--- src/rtl/multiword_add_seq_pkg.sv ---
// Shared definitions for the multi-word nibble-serial add/subtract sequencer.
//   state_t : sequencer states (IDLE, RUN, DONE)
//   NIB_W   : width of one adder slice in bits
package multiword_add_seq_pkg;

  localparam int unsigned NIB_W = 4;

  typedef enum logic [1:0] {
    IDLE = 2'd0,
    RUN  = 2'd1,
    DONE = 2'd2
  } state_t;

endpackage

--- src/rtl/multiword_add_seq_adder.sv ---
// CarryRippleAdder: purely combinational ripple-carry adder slice.
//   a, b : addends
//   cin  : carry-in
//   s    : sum
//   cout : carry-out of the top bit
module CarryRippleAdder
  import multiword_add_seq_pkg::*;
#(
  parameter int unsigned WIDTH = NIB_W
) (
  input  logic [WIDTH-1:0] a,
  input  logic [WIDTH-1:0] b,
  input  logic             cin,
  output logic [WIDTH-1:0] s,
  output logic             cout
);

  always_comb begin
    logic [WIDTH:0] c;
    c    = '0;
    s    = '0;
    c[0] = cin;
    for (int unsigned i = 0; i < WIDTH; i++) begin
      s[i]   = a[i] ^ b[i] ^ c[i];
      c[i+1] = (a[i] & b[i]) | (a[i] & c[i]) | (b[i] & c[i]);
    end
    cout = c[WIDTH];
  end

endmodule

--- src/rtl/multiword_add_seq.sv ---
// multiword_add_seq: wide add/subtract computed one nibble per cycle through a
// single 4-bit CarryRippleAdder, with the carry registered between nibbles.
//   clk, rst_n : clock, asynchronous active-low reset
//   start      : request (accepted in IDLE or DONE)
//   sub, cin   : operation select and carry/borrow-in, captured with start
//   op_a, op_b : operands (W = 4*NIBBLES bits), captured with start
//   busy       : high while in RUN
//   done       : one-cycle completion pulse
//   sum, cout, ovf : result, final carry (inverted borrow in sub), signed overflow
module multiword_add_seq
  import multiword_add_seq_pkg::*;
#(
  parameter int unsigned NIBBLES = 4
) (
  input  logic                       clk,
  input  logic                       rst_n,
  input  logic                       start,
  input  logic                       sub,
  input  logic                       cin,
  input  logic [NIBBLES*NIB_W-1:0]   op_a,
  input  logic [NIBBLES*NIB_W-1:0]   op_b,
  output logic                       busy,
  output logic                       done,
  output logic [NIBBLES*NIB_W-1:0]   sum,
  output logic                       cout,
  output logic                       ovf
);

  localparam int unsigned W  = NIBBLES * NIB_W;
  localparam int unsigned IW = $clog2(NIBBLES);

  state_t          state;
  logic [W-1:0]    a_q;
  logic [W-1:0]    b_q;
  logic [W-1:0]    res_q;
  logic            carry_q;
  logic [IW-1:0]   idx_q;

  logic [NIB_W-1:0] a_nib;
  logic [NIB_W-1:0] b_nib;
  logic [NIB_W-1:0] s_nib;
  logic             c_nib;
  logic [W-1:0]     res_next;
  logic             last;

  assign a_nib = a_q[idx_q*NIB_W +: NIB_W];
  assign b_nib = b_q[idx_q*NIB_W +: NIB_W];
  assign last  = (idx_q == IW'(NIBBLES - 1));

  CarryRippleAdder #(
    .WIDTH (NIB_W)
  ) u_adder (
    .a    (a_nib),
    .b    (b_nib),
    .cin  (carry_q),
    .s    (s_nib),
    .cout (c_nib)
  );

  // Working result with the current nibble merged in, so the final nibble is
  // visible to the sum/ovf capture in the same cycle it is produced.
  always_comb begin
    res_next = res_q;
    res_next[idx_q*NIB_W +: NIB_W] = s_nib;
  end

  always_ff @(posedge clk or negedge rst_n) begin
    if (!rst_n) begin
      state   <= IDLE;
      a_q     <= '0;
      b_q     <= '0;
      res_q   <= '0;
      carry_q <= 1'b0;
      idx_q   <= '0;
      busy    <= 1'b0;
      done    <= 1'b0;
      sum     <= '0;
      cout    <= 1'b0;
      ovf     <= 1'b0;
    end else begin
      case (state)
        IDLE, DONE: begin
          done <= 1'b0;
          if (start) begin
            // Subtraction as A + ~B + ~cin; the inversion is folded into capture.
            a_q     <= op_a;
            b_q     <= sub ? ~op_b : op_b;
            carry_q <= cin ^ sub;
            res_q   <= '0;
            idx_q   <= '0;
            busy    <= 1'b1;
            state   <= RUN;
          end else begin
            state <= IDLE;
          end
        end
        RUN: begin
          res_q   <= res_next;
          carry_q <= c_nib;
          idx_q   <= idx_q + 1'b1;
          if (last) begin
            sum   <= res_next;
            cout  <= c_nib;
            ovf   <= (a_q[W-1] == b_q[W-1]) && (res_next[W-1] != a_q[W-1]);
            busy  <= 1'b0;
            done  <= 1'b1;
            state <= DONE;
          end
        end
        default: begin
          busy  <= 1'b0;
          done  <= 1'b0;
          state <= IDLE;
        end
      endcase
    end
  end

endmodule
--- config.mk ---
export PLATFORM = asap7
export DESIGN_NAME = multiword_add_seq
export DESIGN_NICKNAME = d
export VERILOG_FILES = /design/src/rtl/multiword_add_seq_pkg.sv /design/src/rtl/multiword_add_seq_adder.sv /design/src/rtl/multiword_add_seq.sv
export SDC_FILE = /design/constraint.sdc
export NUM_CORES = 1
export LEC_CHECK = 0
export BUFFER_PORTS_ARGS = -buffer_cell BUFx2_ASAP7_75t_R
export CORE_MARGIN = 1
export CORE_UTILIZATION = 25
export CORNER = BC
export DETAILED_ROUTE_END_ITERATION = 7
export HOLD_SLACK_MARGIN = 12.0
export PLACE_DENSITY_LB_ADDON = 0.12
export SYNTH_ARGS = -nofsm -noshare
export SYNTH_HDL_FRONTEND = slang
export SYNTH_SLANG_ARGS = --single-unit
export TNS_END_PERCENT = 30
--- constraint.sdc ---
# times in ps, capacitances in fF
create_clock -name clk -period 800 [get_ports clk]
set_input_delay 40 -clock clk [delete_from_list [all_inputs] [get_ports clk]]
set_output_delay 40 -clock clk [all_outputs]
set_load 1 [all_outputs]
# ---- Word-level counts from Yosys, hierarchy flattened
# Index checks and enable logic that the tools add are counted.
dict set report word_totals {
  regBits 73
  input_bits 37
  output_inout_bits 20
  elab_cells 78
}
dict set report op_classes {
  n_addsub 2
  eq_ne 7
  shift 4
  mux 16
  bitwise 30
  n_reduce_logical 8
}
# cell count
set ops {}
lappend ops {{$neg 4->34} 1}
lappend ops {{$shift 4x34->16 const A} 1}
lappend ops {{$shiftx 4x34->16} 1}
lappend ops {{$mux 16} 2}
lappend ops {{$pmux 16 s2} 1}
lappend ops {{$shiftx 16x5->4} 2}
lappend ops {{$bwmux 16} 1}
lappend ops {{$not 16->16} 1}
lappend ops {{$and 1x1->1} 12}
lappend ops {{$xor 1x1->1} 9}
lappend ops {{$or 1x1->1} 8}
lappend ops {{$pmux 2 s2} 2}
lappend ops {{$reduce_and 2->1} 4}
lappend ops {{$mux 1} 6}
lappend ops {{$eq 2x2->1 const B} 2}
lappend ops {{$mux 2} 2}
lappend ops {{$ne 2x2->1 const B} 2}
lappend ops {{$pmux 1 s2} 2}
lappend ops {{$add 2x1->2 const B} 1}
lappend ops {{$eq 2x1->1 const B} 1}
lappend ops {{$logic_not 2->1} 1}
lappend ops {{$reduce_bool 2->1} 1}
lappend ops {{$reduce_or 2->1} 1}
lappend ops {{$eq 1x1->1} 1}
lappend ops {{2 further kinds} 2}

# ---- Depth between registers and ports, before layout
# Gate-level depths: netlist (run 1).
dict set report depth {
  depth_word 15
  depth_mapped 13
  ltp_nobuf 12
}

# ---- Cells and area by module
# From an unflattened synthesis (run 1), not the netlist that was laid out.
dict set report unflattened {
  hier_cells 348
  area_unflattened_um2 50.607
}
# mod n_inst cells_each area_per_inst_um2 seq_area_each_um2
set modules_own_cells {}
lappend modules_own_cells {multiword_add_seq 1 336 49.208 25.777}
lappend modules_own_cells {CarryRippleAdder 1 12 1.400 0.000}

# ---- Worst setup path after synthesis (run 1)
# No wires, ideal clock.
dict set report synth_timing {
  kind {flip-flop to flip-flop}
  start {register idx_q[1]}
  end {register ovf}
  setup_ps 15.0
  t_arrival_ps 330.7
  required_time_ps 785.0
  setup_slack_ps 454.3
  path_stages_with_launch 14
  n_path_buf 1
  period_less_slack_ps 345.7
  cell_sequence {DFFASRHQNx1 BUFx2 NAND2x1 OA211x2 AO21x1 FAx1 INVx1 FAx1 FAx1 INVx1 FAx1 OR3x1 OA211x2 AOI21x1}
}
dict set report synth_between {
  elab_chain_cells 15
  elab_cells_between_ends 33
  cone_classes {add/sub (1); eq/ne (2); shift (4); mux (1); bitwise (23); reduce/logical (2)}
}
# element line_no
set synth_lines {}
lappend synth_lines {{start, declared} multiword_add_seq.sv:37} ;# logic [IW-1:0] idx_q;
lappend synth_lines {{start signal, assigned} multiword_add_seq.sv:100} ;# idx_q <= idx_q + 1'b1;
lappend synth_lines {{$shiftx 16x5->4 (on tied branches)} {multiword_add_seq.sv:46, multiword_add_seq.sv:47}}
lappend synth_lines {{$and 1x1->1} multiword_add_seq_adder.sv:25} ;# c[i+1] = (a[i] & b[i]) | (a[i] & c[i]) | (b[i] & c[i]);
lappend synth_lines {{$or 1x1->1 (2 in a row)} multiword_add_seq_adder.sv:25}
lappend synth_lines {{$and 1x1->1} multiword_add_seq_adder.sv:25}
lappend synth_lines {{$or 1x1->1 (2 in a row)} multiword_add_seq_adder.sv:25}
lappend synth_lines {{$and 1x1->1} multiword_add_seq_adder.sv:25}
lappend synth_lines {{$or 1x1->1 (2 in a row)} multiword_add_seq_adder.sv:25}
lappend synth_lines {{$xor 1x1->1} multiword_add_seq_adder.sv:24} ;# s[i] = a[i] ^ b[i] ^ c[i];
lappend synth_lines {{$shiftx 4x34->16} multiword_add_seq.sv:64} ;# res_next[idx_q*NIB_W +: NIB_W] = s_nib;
lappend synth_lines {{$bwmux 16} multiword_add_seq.sv:64}
lappend synth_lines {{$ne 1x1->1} multiword_add_seq.sv:104} ;# ovf <= (a_q[W-1] == b_q[W-1]) && (res_next[W-1] != a_q[W-1]);
lappend synth_lines {{$logic_and 1x1->1} multiword_add_seq.sv:104}
lappend synth_lines {{end signal, assigned} multiword_add_seq.sv:104}
lappend synth_lines {{end, declared} multiword_add_seq.sv:26} ;# output logic ovf
# Several ways; a longest one is shown, not always the timed one.
# A chain may end at the register's enable or synchronous reset.

# ---- Final worst setup path (run 1)
# Ends and elaborated chain as after synthesis.

==> results of run 1 <==
==> critical path, stage by stage (launching register included) <==
cell and delay (ps):
DFFASRHQNx1 111, OA211x2 51, AO21x1 20, FAx1 17, INVx1 14, FAx1 26, FAx1 17, INVx1 14
FAx1 52, INVx1 27, OA211x2 29, AOI21x1 9
==> cells by family (layout without fill, tap and decap cells) <==
logic type | count (synthesis) | count (layout) | synth area share
compound gates | 98 | 98 | 0.201
xor+xnor | 17 | 17 | 0.0534
fa+ha+maj | 4 | 4 | 0.0160
buf+inv | 66 | 126 | 0.0789
flops | 68 | 68 | 0.505
other cells | 1 | 68 | 0.000857
simple gates | 82 | 82 | 0.145
==> worst max path at each step <==
stage / from / endpoint / slack, ps / depth (start not counted)
finish: idx_q[1] / ovf / 394 / 11
global route: idx_q[1] / ovf / 376 / 12
CTS: idx_q[1] / ovf / 392 / 11
detailed placement: idx_q[1] / ovf / 396 / 11
global placement: idx_q[1] / ovf / 400 / 11
floorplan: idx_q[1] / ovf / 454 / 13
==> power by group <==
| group | internal (mW) | switching, mW |
|---|---|---|
| Combinational | 0.189 | 0.207 |
| Sequential | 0.216 | 0.0524 |
| Clock | 0.0590 | 0.0429 |
==> sequential cells by signal, summed over array words and instances, names as in the netlist <==
signal,flops
idx_q,2
carry_q,1
ovf,1
state,1
a_q,16
b_q,16
res_q,12
done,1
sum,16
busy,1
cout,1
==> placed cells by master (no fill, tap or decap), drive strengths merged <==
cell type	instances
AO21	35
AOI21	1
NOR2	14
AND3	8
AND2	12
NAND2	44
FA	4
OR2	2
DFFASRHQN	68
XOR2	11
BUF	81
OR3	2
TIEHI	68
OA211	9
OA22	1
INV	45
OAI22	12
OA21	38
AO32	2
XNOR2	6
==> per-stage QoR <==
step,power (mW),instances,util,hold WS [ps],area (um^2)
5_1_grt,0.802,567,0.308,12.1,61.7
2_1_floorplan,0.621,403,-,23.1,53.9
6_report,0.766,567,0.308,14.7,61.7
3_3_place_gp,0.672,542,0.295,40.2,59.1
3_5_place_dp,0.673,542,0.295,40.3,59.1
4_1_cts,0.776,567,0.308,12.8,61.7
==> metal layers <==
metal | up-vias | track usage | share of wire
M7 | - | 0 | 0
M6 | 0 | 0 | 0
M5 | 0 | 0.0165 | 0.037
M4 | 35 | 0.0219 | 0.065
M3 | 107 | 0.0968 | 0.49
M2 | 1802 | 0.105 | 0.41
M1 | 1247 | - | -
==> layout make-up <==
cell class / count / area [um^2]
clock buffers: 15 / 1.92
fillers: 1004 / 138
inverters: 45 / 2.06
multi-input cells: 201 / 21.2
flip-flops and latches: 68 / 25.8
well taps: 104 / 3.03
tie cells: 68 / 2.97
repair buffers: 66 / 4.81
==> timing repair <==
action,CTS,global route
hold buffers,10,0
resized for setup,0,0
hold endpoints to repair,10,0
endpoints found under the setup margin,0,0
==> metrics.md, run 1 <==
| Metric | Value |
|---|---|
| Status | `finished clean` |
| Leak pwr | `approximately 29 nW` |
| Clock slew at reported path FFs | `~15 ps` |
| Placer Congestion | `about 0.54` |
| M3 routed wirelength | `roughly 480 um` |
| Synth area leader | `DFFASRHQNx1` |
| Max-slew violation count | `0` |
| R2r endpoint | `ovf` |
| Slew HR | `0.308` |
| Crit. End Element | `flip-flop` |
| FF-to-FF setup slack | `between 300 and 400 ps` |
| DRC | `0` |
| Worst-Margin Slew | `~220 ps` |
| Critical path class | `reg2reg` |
| Worst skew pair latency | `~46 ps` |
| Drt pass-1 iters | `3` |
| Largest net degree at the start of global routing | `between 60 and 70` |
| Share of cells above drive strength 1 | `0.354` |
| # H-tree levels | `3` |
| Boundary Pins | `57` |
| Vias in the first global route | `between 3000 and 4000` |
| PD cells | `around 12000 nW/um^2` |
| RSZ-0062 raised after global routing | `no` |
| M4 WL post-DR | `64 um` |
| Full die area | `265 um^2` |
| ANT cells | `0` |
| Worst Skew | `roughly 2.8 ps` |
| Cell with the most instances after synthesis | `DFFASRHQNx1` |
| Ys async rst share | `1.00` |
| Longest Clk Path Bufs | `2` |
| Initial Util | `0.255` |
| Worst-path fanout max | `32` |
| Warnings, synthesis | `1` |
| Vias/cell | `approximately 5.6` |
| Top cells by count, synth | `68 x DFFASRHQNx1, 43 x INVx1, 43 x NAND2x1` |
| Fin nets | `500` |
| Hold path cells | `3` |
| First-pass GRT wire length | `approximately 1.6 mm` |
| Yosys reg bits | `68` |
| Worst setup SP type | `flip-flop` |
| Synth top area cells | `DFFASRHQNx1 51%, OA21x2 7.6%, NAND2x1 7.4%` |
| Mapped Area | `51.0 um^2` |
| Clk sink count | `68` |
| Via count | `roughly 3200` |
| Fin crit share | `0.508` |
| Detailed Route WL | `~990 um` |
| Hold path start | `op_a[11]` |
| WP data arrival | `438 ps` |
| Number of port buffers | `56` |
| Max Fclk | `2.46 GHz` |
| Max VDD drop | `between 0.002 and 0.0025 V` |
| Mapped Cells | `336` |
| M2 Wirelength | `407 um` |
| Core ar. | `about 200 um^2` |
| Rows | `52` |
| Post-CTS Setup Inserts | `0` |
| Cts bufs inserted | `9` |
| Congestion Overflow GR | `0` |
| Hold Crit Class | `in2reg` |
| P&R area growth vs syn | `21.0%` |
| R2R depth | `11` |
| CP required | `between 800 and 900 ps` |
| Max Cap Viol | `0` |
| Syn Area/Cell | `0.152 um^2` |
| Remaining antenna violation count | `0` |
| Post-synth top area share | `0.505` |
| Final setup TNS | `0 ps` |
| Final hold vios | `0` |
| Setup ws final | `394 ps` |
| Primary FF master, synth | `DFFASRHQNx1` |
| Per-cell routed wire length | `1.75 um` |
| Reg-to-reg critical path startpoint | `idx_q[1]` |
| Initial DRC count | `a little under 90` |
| Clock Tree Root | `BUFx4` |
| Final setup viols | `0` |
| Die W | `around 16 um` |
| Place WS | `between 300 and 400 ps` |
| Hold Path End | `a_q[11]` |
| Die Y | `between 15 and 20 um` |
| Tot GR Track Use | `0.0491` |
| DP HPWL | `about 740 um` |
| Register area share after synthesis | `0.505` |
| Distinct cell type count after synthesis | `30` |
| CTS tree | `done` |
| Minimum clock period | `between 400 and 500 ps` |
No activity file was read; power rests on OpenSTA's default activity.
==> run 2: changes to the inputs <==
==> constraint.sdc (replaced) <==
# times in ps, capacitances in fF
create_clock -name clk -period 328 [get_ports clk]
set_input_delay 16.4 -clock clk [delete_from_list [all_inputs] [get_ports clk]]
set_output_delay 16.4 -clock clk [all_outputs]
set_load 1 [all_outputs]
==> metrics.md, run 2 (synthesis results as in run 1) <==
| Metric | Value |
|---|---|
| PD cells | `between 20000 and 30000 nW/um^2` |
| Cts bufs inserted | `9` |
| R2R depth | `13` |
| Worst-path fanout max | `6` |
| Crit-path cells | `BUFx6f -> NAND2x1 -> OA211x2 -> AO21x2 -> FAx1 -> INVx1 -> FAx1 -> FAx1 -> INVx1 -> FAx1 -> OR3x1 -> OA211x2 -> AOI21x1` |
| Hold Crit Class | `in2async` |
| Critical path class | `reg2reg` |
| Most frequent cells in the layout | `148 x BUFx2, 68 x DFFASRHQNx1, 68 x TIEHIx1, 43 x INVx1, 43 x NAND2x1` |
| P&R area growth vs syn | `33.9%` |
| Finished Cell Area | `a little under 70 um^2` |
| Boundary Pins | `between 50 and 60` |
| WP data arrival | `roughly 350 ps` |
| Share of cells above drive strength 1 | `0.460` |
| Multi-input logic area | `between 20 and 25 um^2` |
| Crit. End Element | `flip-flop` |
| Place WS | `9.97 ps` |
| Clk sink count | `68` |
| Largest registers | `a_q (16), b_q (16), sum (16)` |
| FF-to-FF setup slack | `~10 ps` |
| Clock Tree Root | `BUFx4` |
| Vias/cell | `about 5.5` |
| Fin nets | `slightly below 600` |
| CP Buf/Inv Count | `3` |
| Non-Filler Instances | `approximately 660` |
| Setup ws final | `between 9 and 10 ps` |
| Rows | `between 50 and 60` |
| R2r endpoint | `ovf` |
| Max Fclk | `between 3 and 4 GHz` |
| Drt pass-1 iters | `3` |
| Die Y | `between 15 and 20 um` |
| Initial Util | `0.255` |
| Detailed Route WL | `about 1.1 mm` |
| Core ar. | `about 200 um^2` |
| Tot GR Track Use | `0.0531` |
| Largest net degree at the start of global routing | `34` |
| Commonest non-fill, non-tap cell in the layout | `BUFx2` |
| # H-tree levels | `3` |
| Worst skew pair latency | `47 ps` |
| Status | `finished clean` |
| Final Util | `0.341` |
| Max Cap Viol | `0` |
| Placed instance count | `~550` |
| Reg-to-reg critical path startpoint | `idx_q[1]` |
| DRC | `0` |
| Number of port buffers | `56` |
| Reg area | `approximately 26 um^2` |
| Die W | `approximately 16 um` |
| Vias in the first global route | `about 3600` |
| Worst-Margin Slew | `118 ps` |
| Full die area | `approximately 270 um^2` |
| Via count | `3583` |
| Fill cells | `just over 1000` |
| Slew HR | `0.631` |
| Placer Congestion | `between 0.5 and 0.6` |
| Congestion Overflow GR | `0` |
| Worst Skew | `3.05 ps` |
| First-pass GRT wire length | `between 1.5 and 2 mm` |
| CTS tree | `done` |
| CP max stage cell | `DFFASRHQNx1` |
| Final hold vios | `0` |
| M4 WL post-DR | `about 54 um` |
| Max-slew violation count | `0` |
| RSZ-0062 raised after global routing | `yes` |
| M3 routed wirelength | `between 500 and 600 um` |
| Top Family by Delay on Critical Path | `adder cells` |
| DP HPWL | `about 770 um` |
| Longest Clk Path Bufs | `2` |
| Initial DRC count | `37` |
| ANT cells | `0` |
| Per-cell routed wire length | `roughly 1.7 um` |
| CP required | `~360 ps` |
| Delay of the slowest cell on the worst path | `~50 ps` |
| Top cell by count, worst path | `FAx1` |
| M2 Wirelength | `~440 um` |
| Leak pwr | `approximately 33 nW` |
| Remaining antenna violation count | `0` |
| Clock slew at reported path FFs | `approximately 16 ps` |
| Fin crit share | `0.970` |
| Max VDD drop | `slightly below 0.007 V` |
| Minimum clock period | `about 320 ps` |
| Placed cell area | `about 60 um^2` |
| Worst setup SP type | `flip-flop` |
| Final setup viols | `0` |
-- run 2: timing repair --
| action | in CTS | in global routing |
|---|---|---|
| endpoints found under the hold margin | 72 | 0 |
| resized for setup | 0 | 1 |
| setup endpoints to repair | 0 | 2 |
| setup buffers | 0 | 1 |
| hold buffers | 87 | 0 |
-- run 2: worst max path at each step --
stage,endpoint,start,cells after the start
after floorplan,ovf,idx_q[1],13
after global placement,ovf,idx_q[1],13
after detailed placement,ovf,idx_q[1],13
after CTS,ovf,idx_q[1],13
after global routing,ovf,idx_q[1],13
final,ovf,idx_q[1],13
-- run 2: final cells by class --
cell class	instances	area share
Timing Repair Buffer	154	0.167
Inverter	45	0.0301
Tie cell	68	0.0435
Sequential cell	68	0.377
Clock buffer	16	0.0271
Multi-Input combinational cell	201	0.310
Tap cell	104	0.0444
-- run 2: per-layer routing --
metal,up-vias,global-route usage,share of wire
M1,1424,-,-
M2,2024,0.111,0.41
M3,96,0.109,0.51
M4,39,0.0198,0.050
M5,0,0.0184,0.033
M6,0,0,0
M7,-,0,0
-- run 2: worst reg2reg max path, stage delays in order (launching register included) --
cell and delay [ps]:
DFFASRHQNx1 50, BUFx6f 19, NAND2x1 6, OA211x2 25
AO21x2 21, FAx1 17, INVx1 12, FAx1 24
FAx1 17, INVx1 14, FAx1 41, OR3x1 24
OA211x2 26, AOI21x1 10
-- run 2: through the flow --
step | hold slack [ps] | total power, mW | setup TNS, ps
after floorplan | -0.503 | 1.52 | -7.48
after global placement | 31.3 | 1.71 | 0
after detailed placement | 31.3 | 1.72 | 0
after CTS | 13.5 | 2.01 | 0
after global routing | 13.8 | 2.08 | -0.699
final | 15.7 | 1.99 | 0
-- run 2: report_power, final --
group | switching, mW | leakage [nW] | internal [mW]
registers | 0.0986 | 7.91 | 0.526
clock network | 0.107 | 1.47 | 0.135
logic | 0.566 | 23.5 | 0.559
total | 0.771 | 32.9 | 1.22
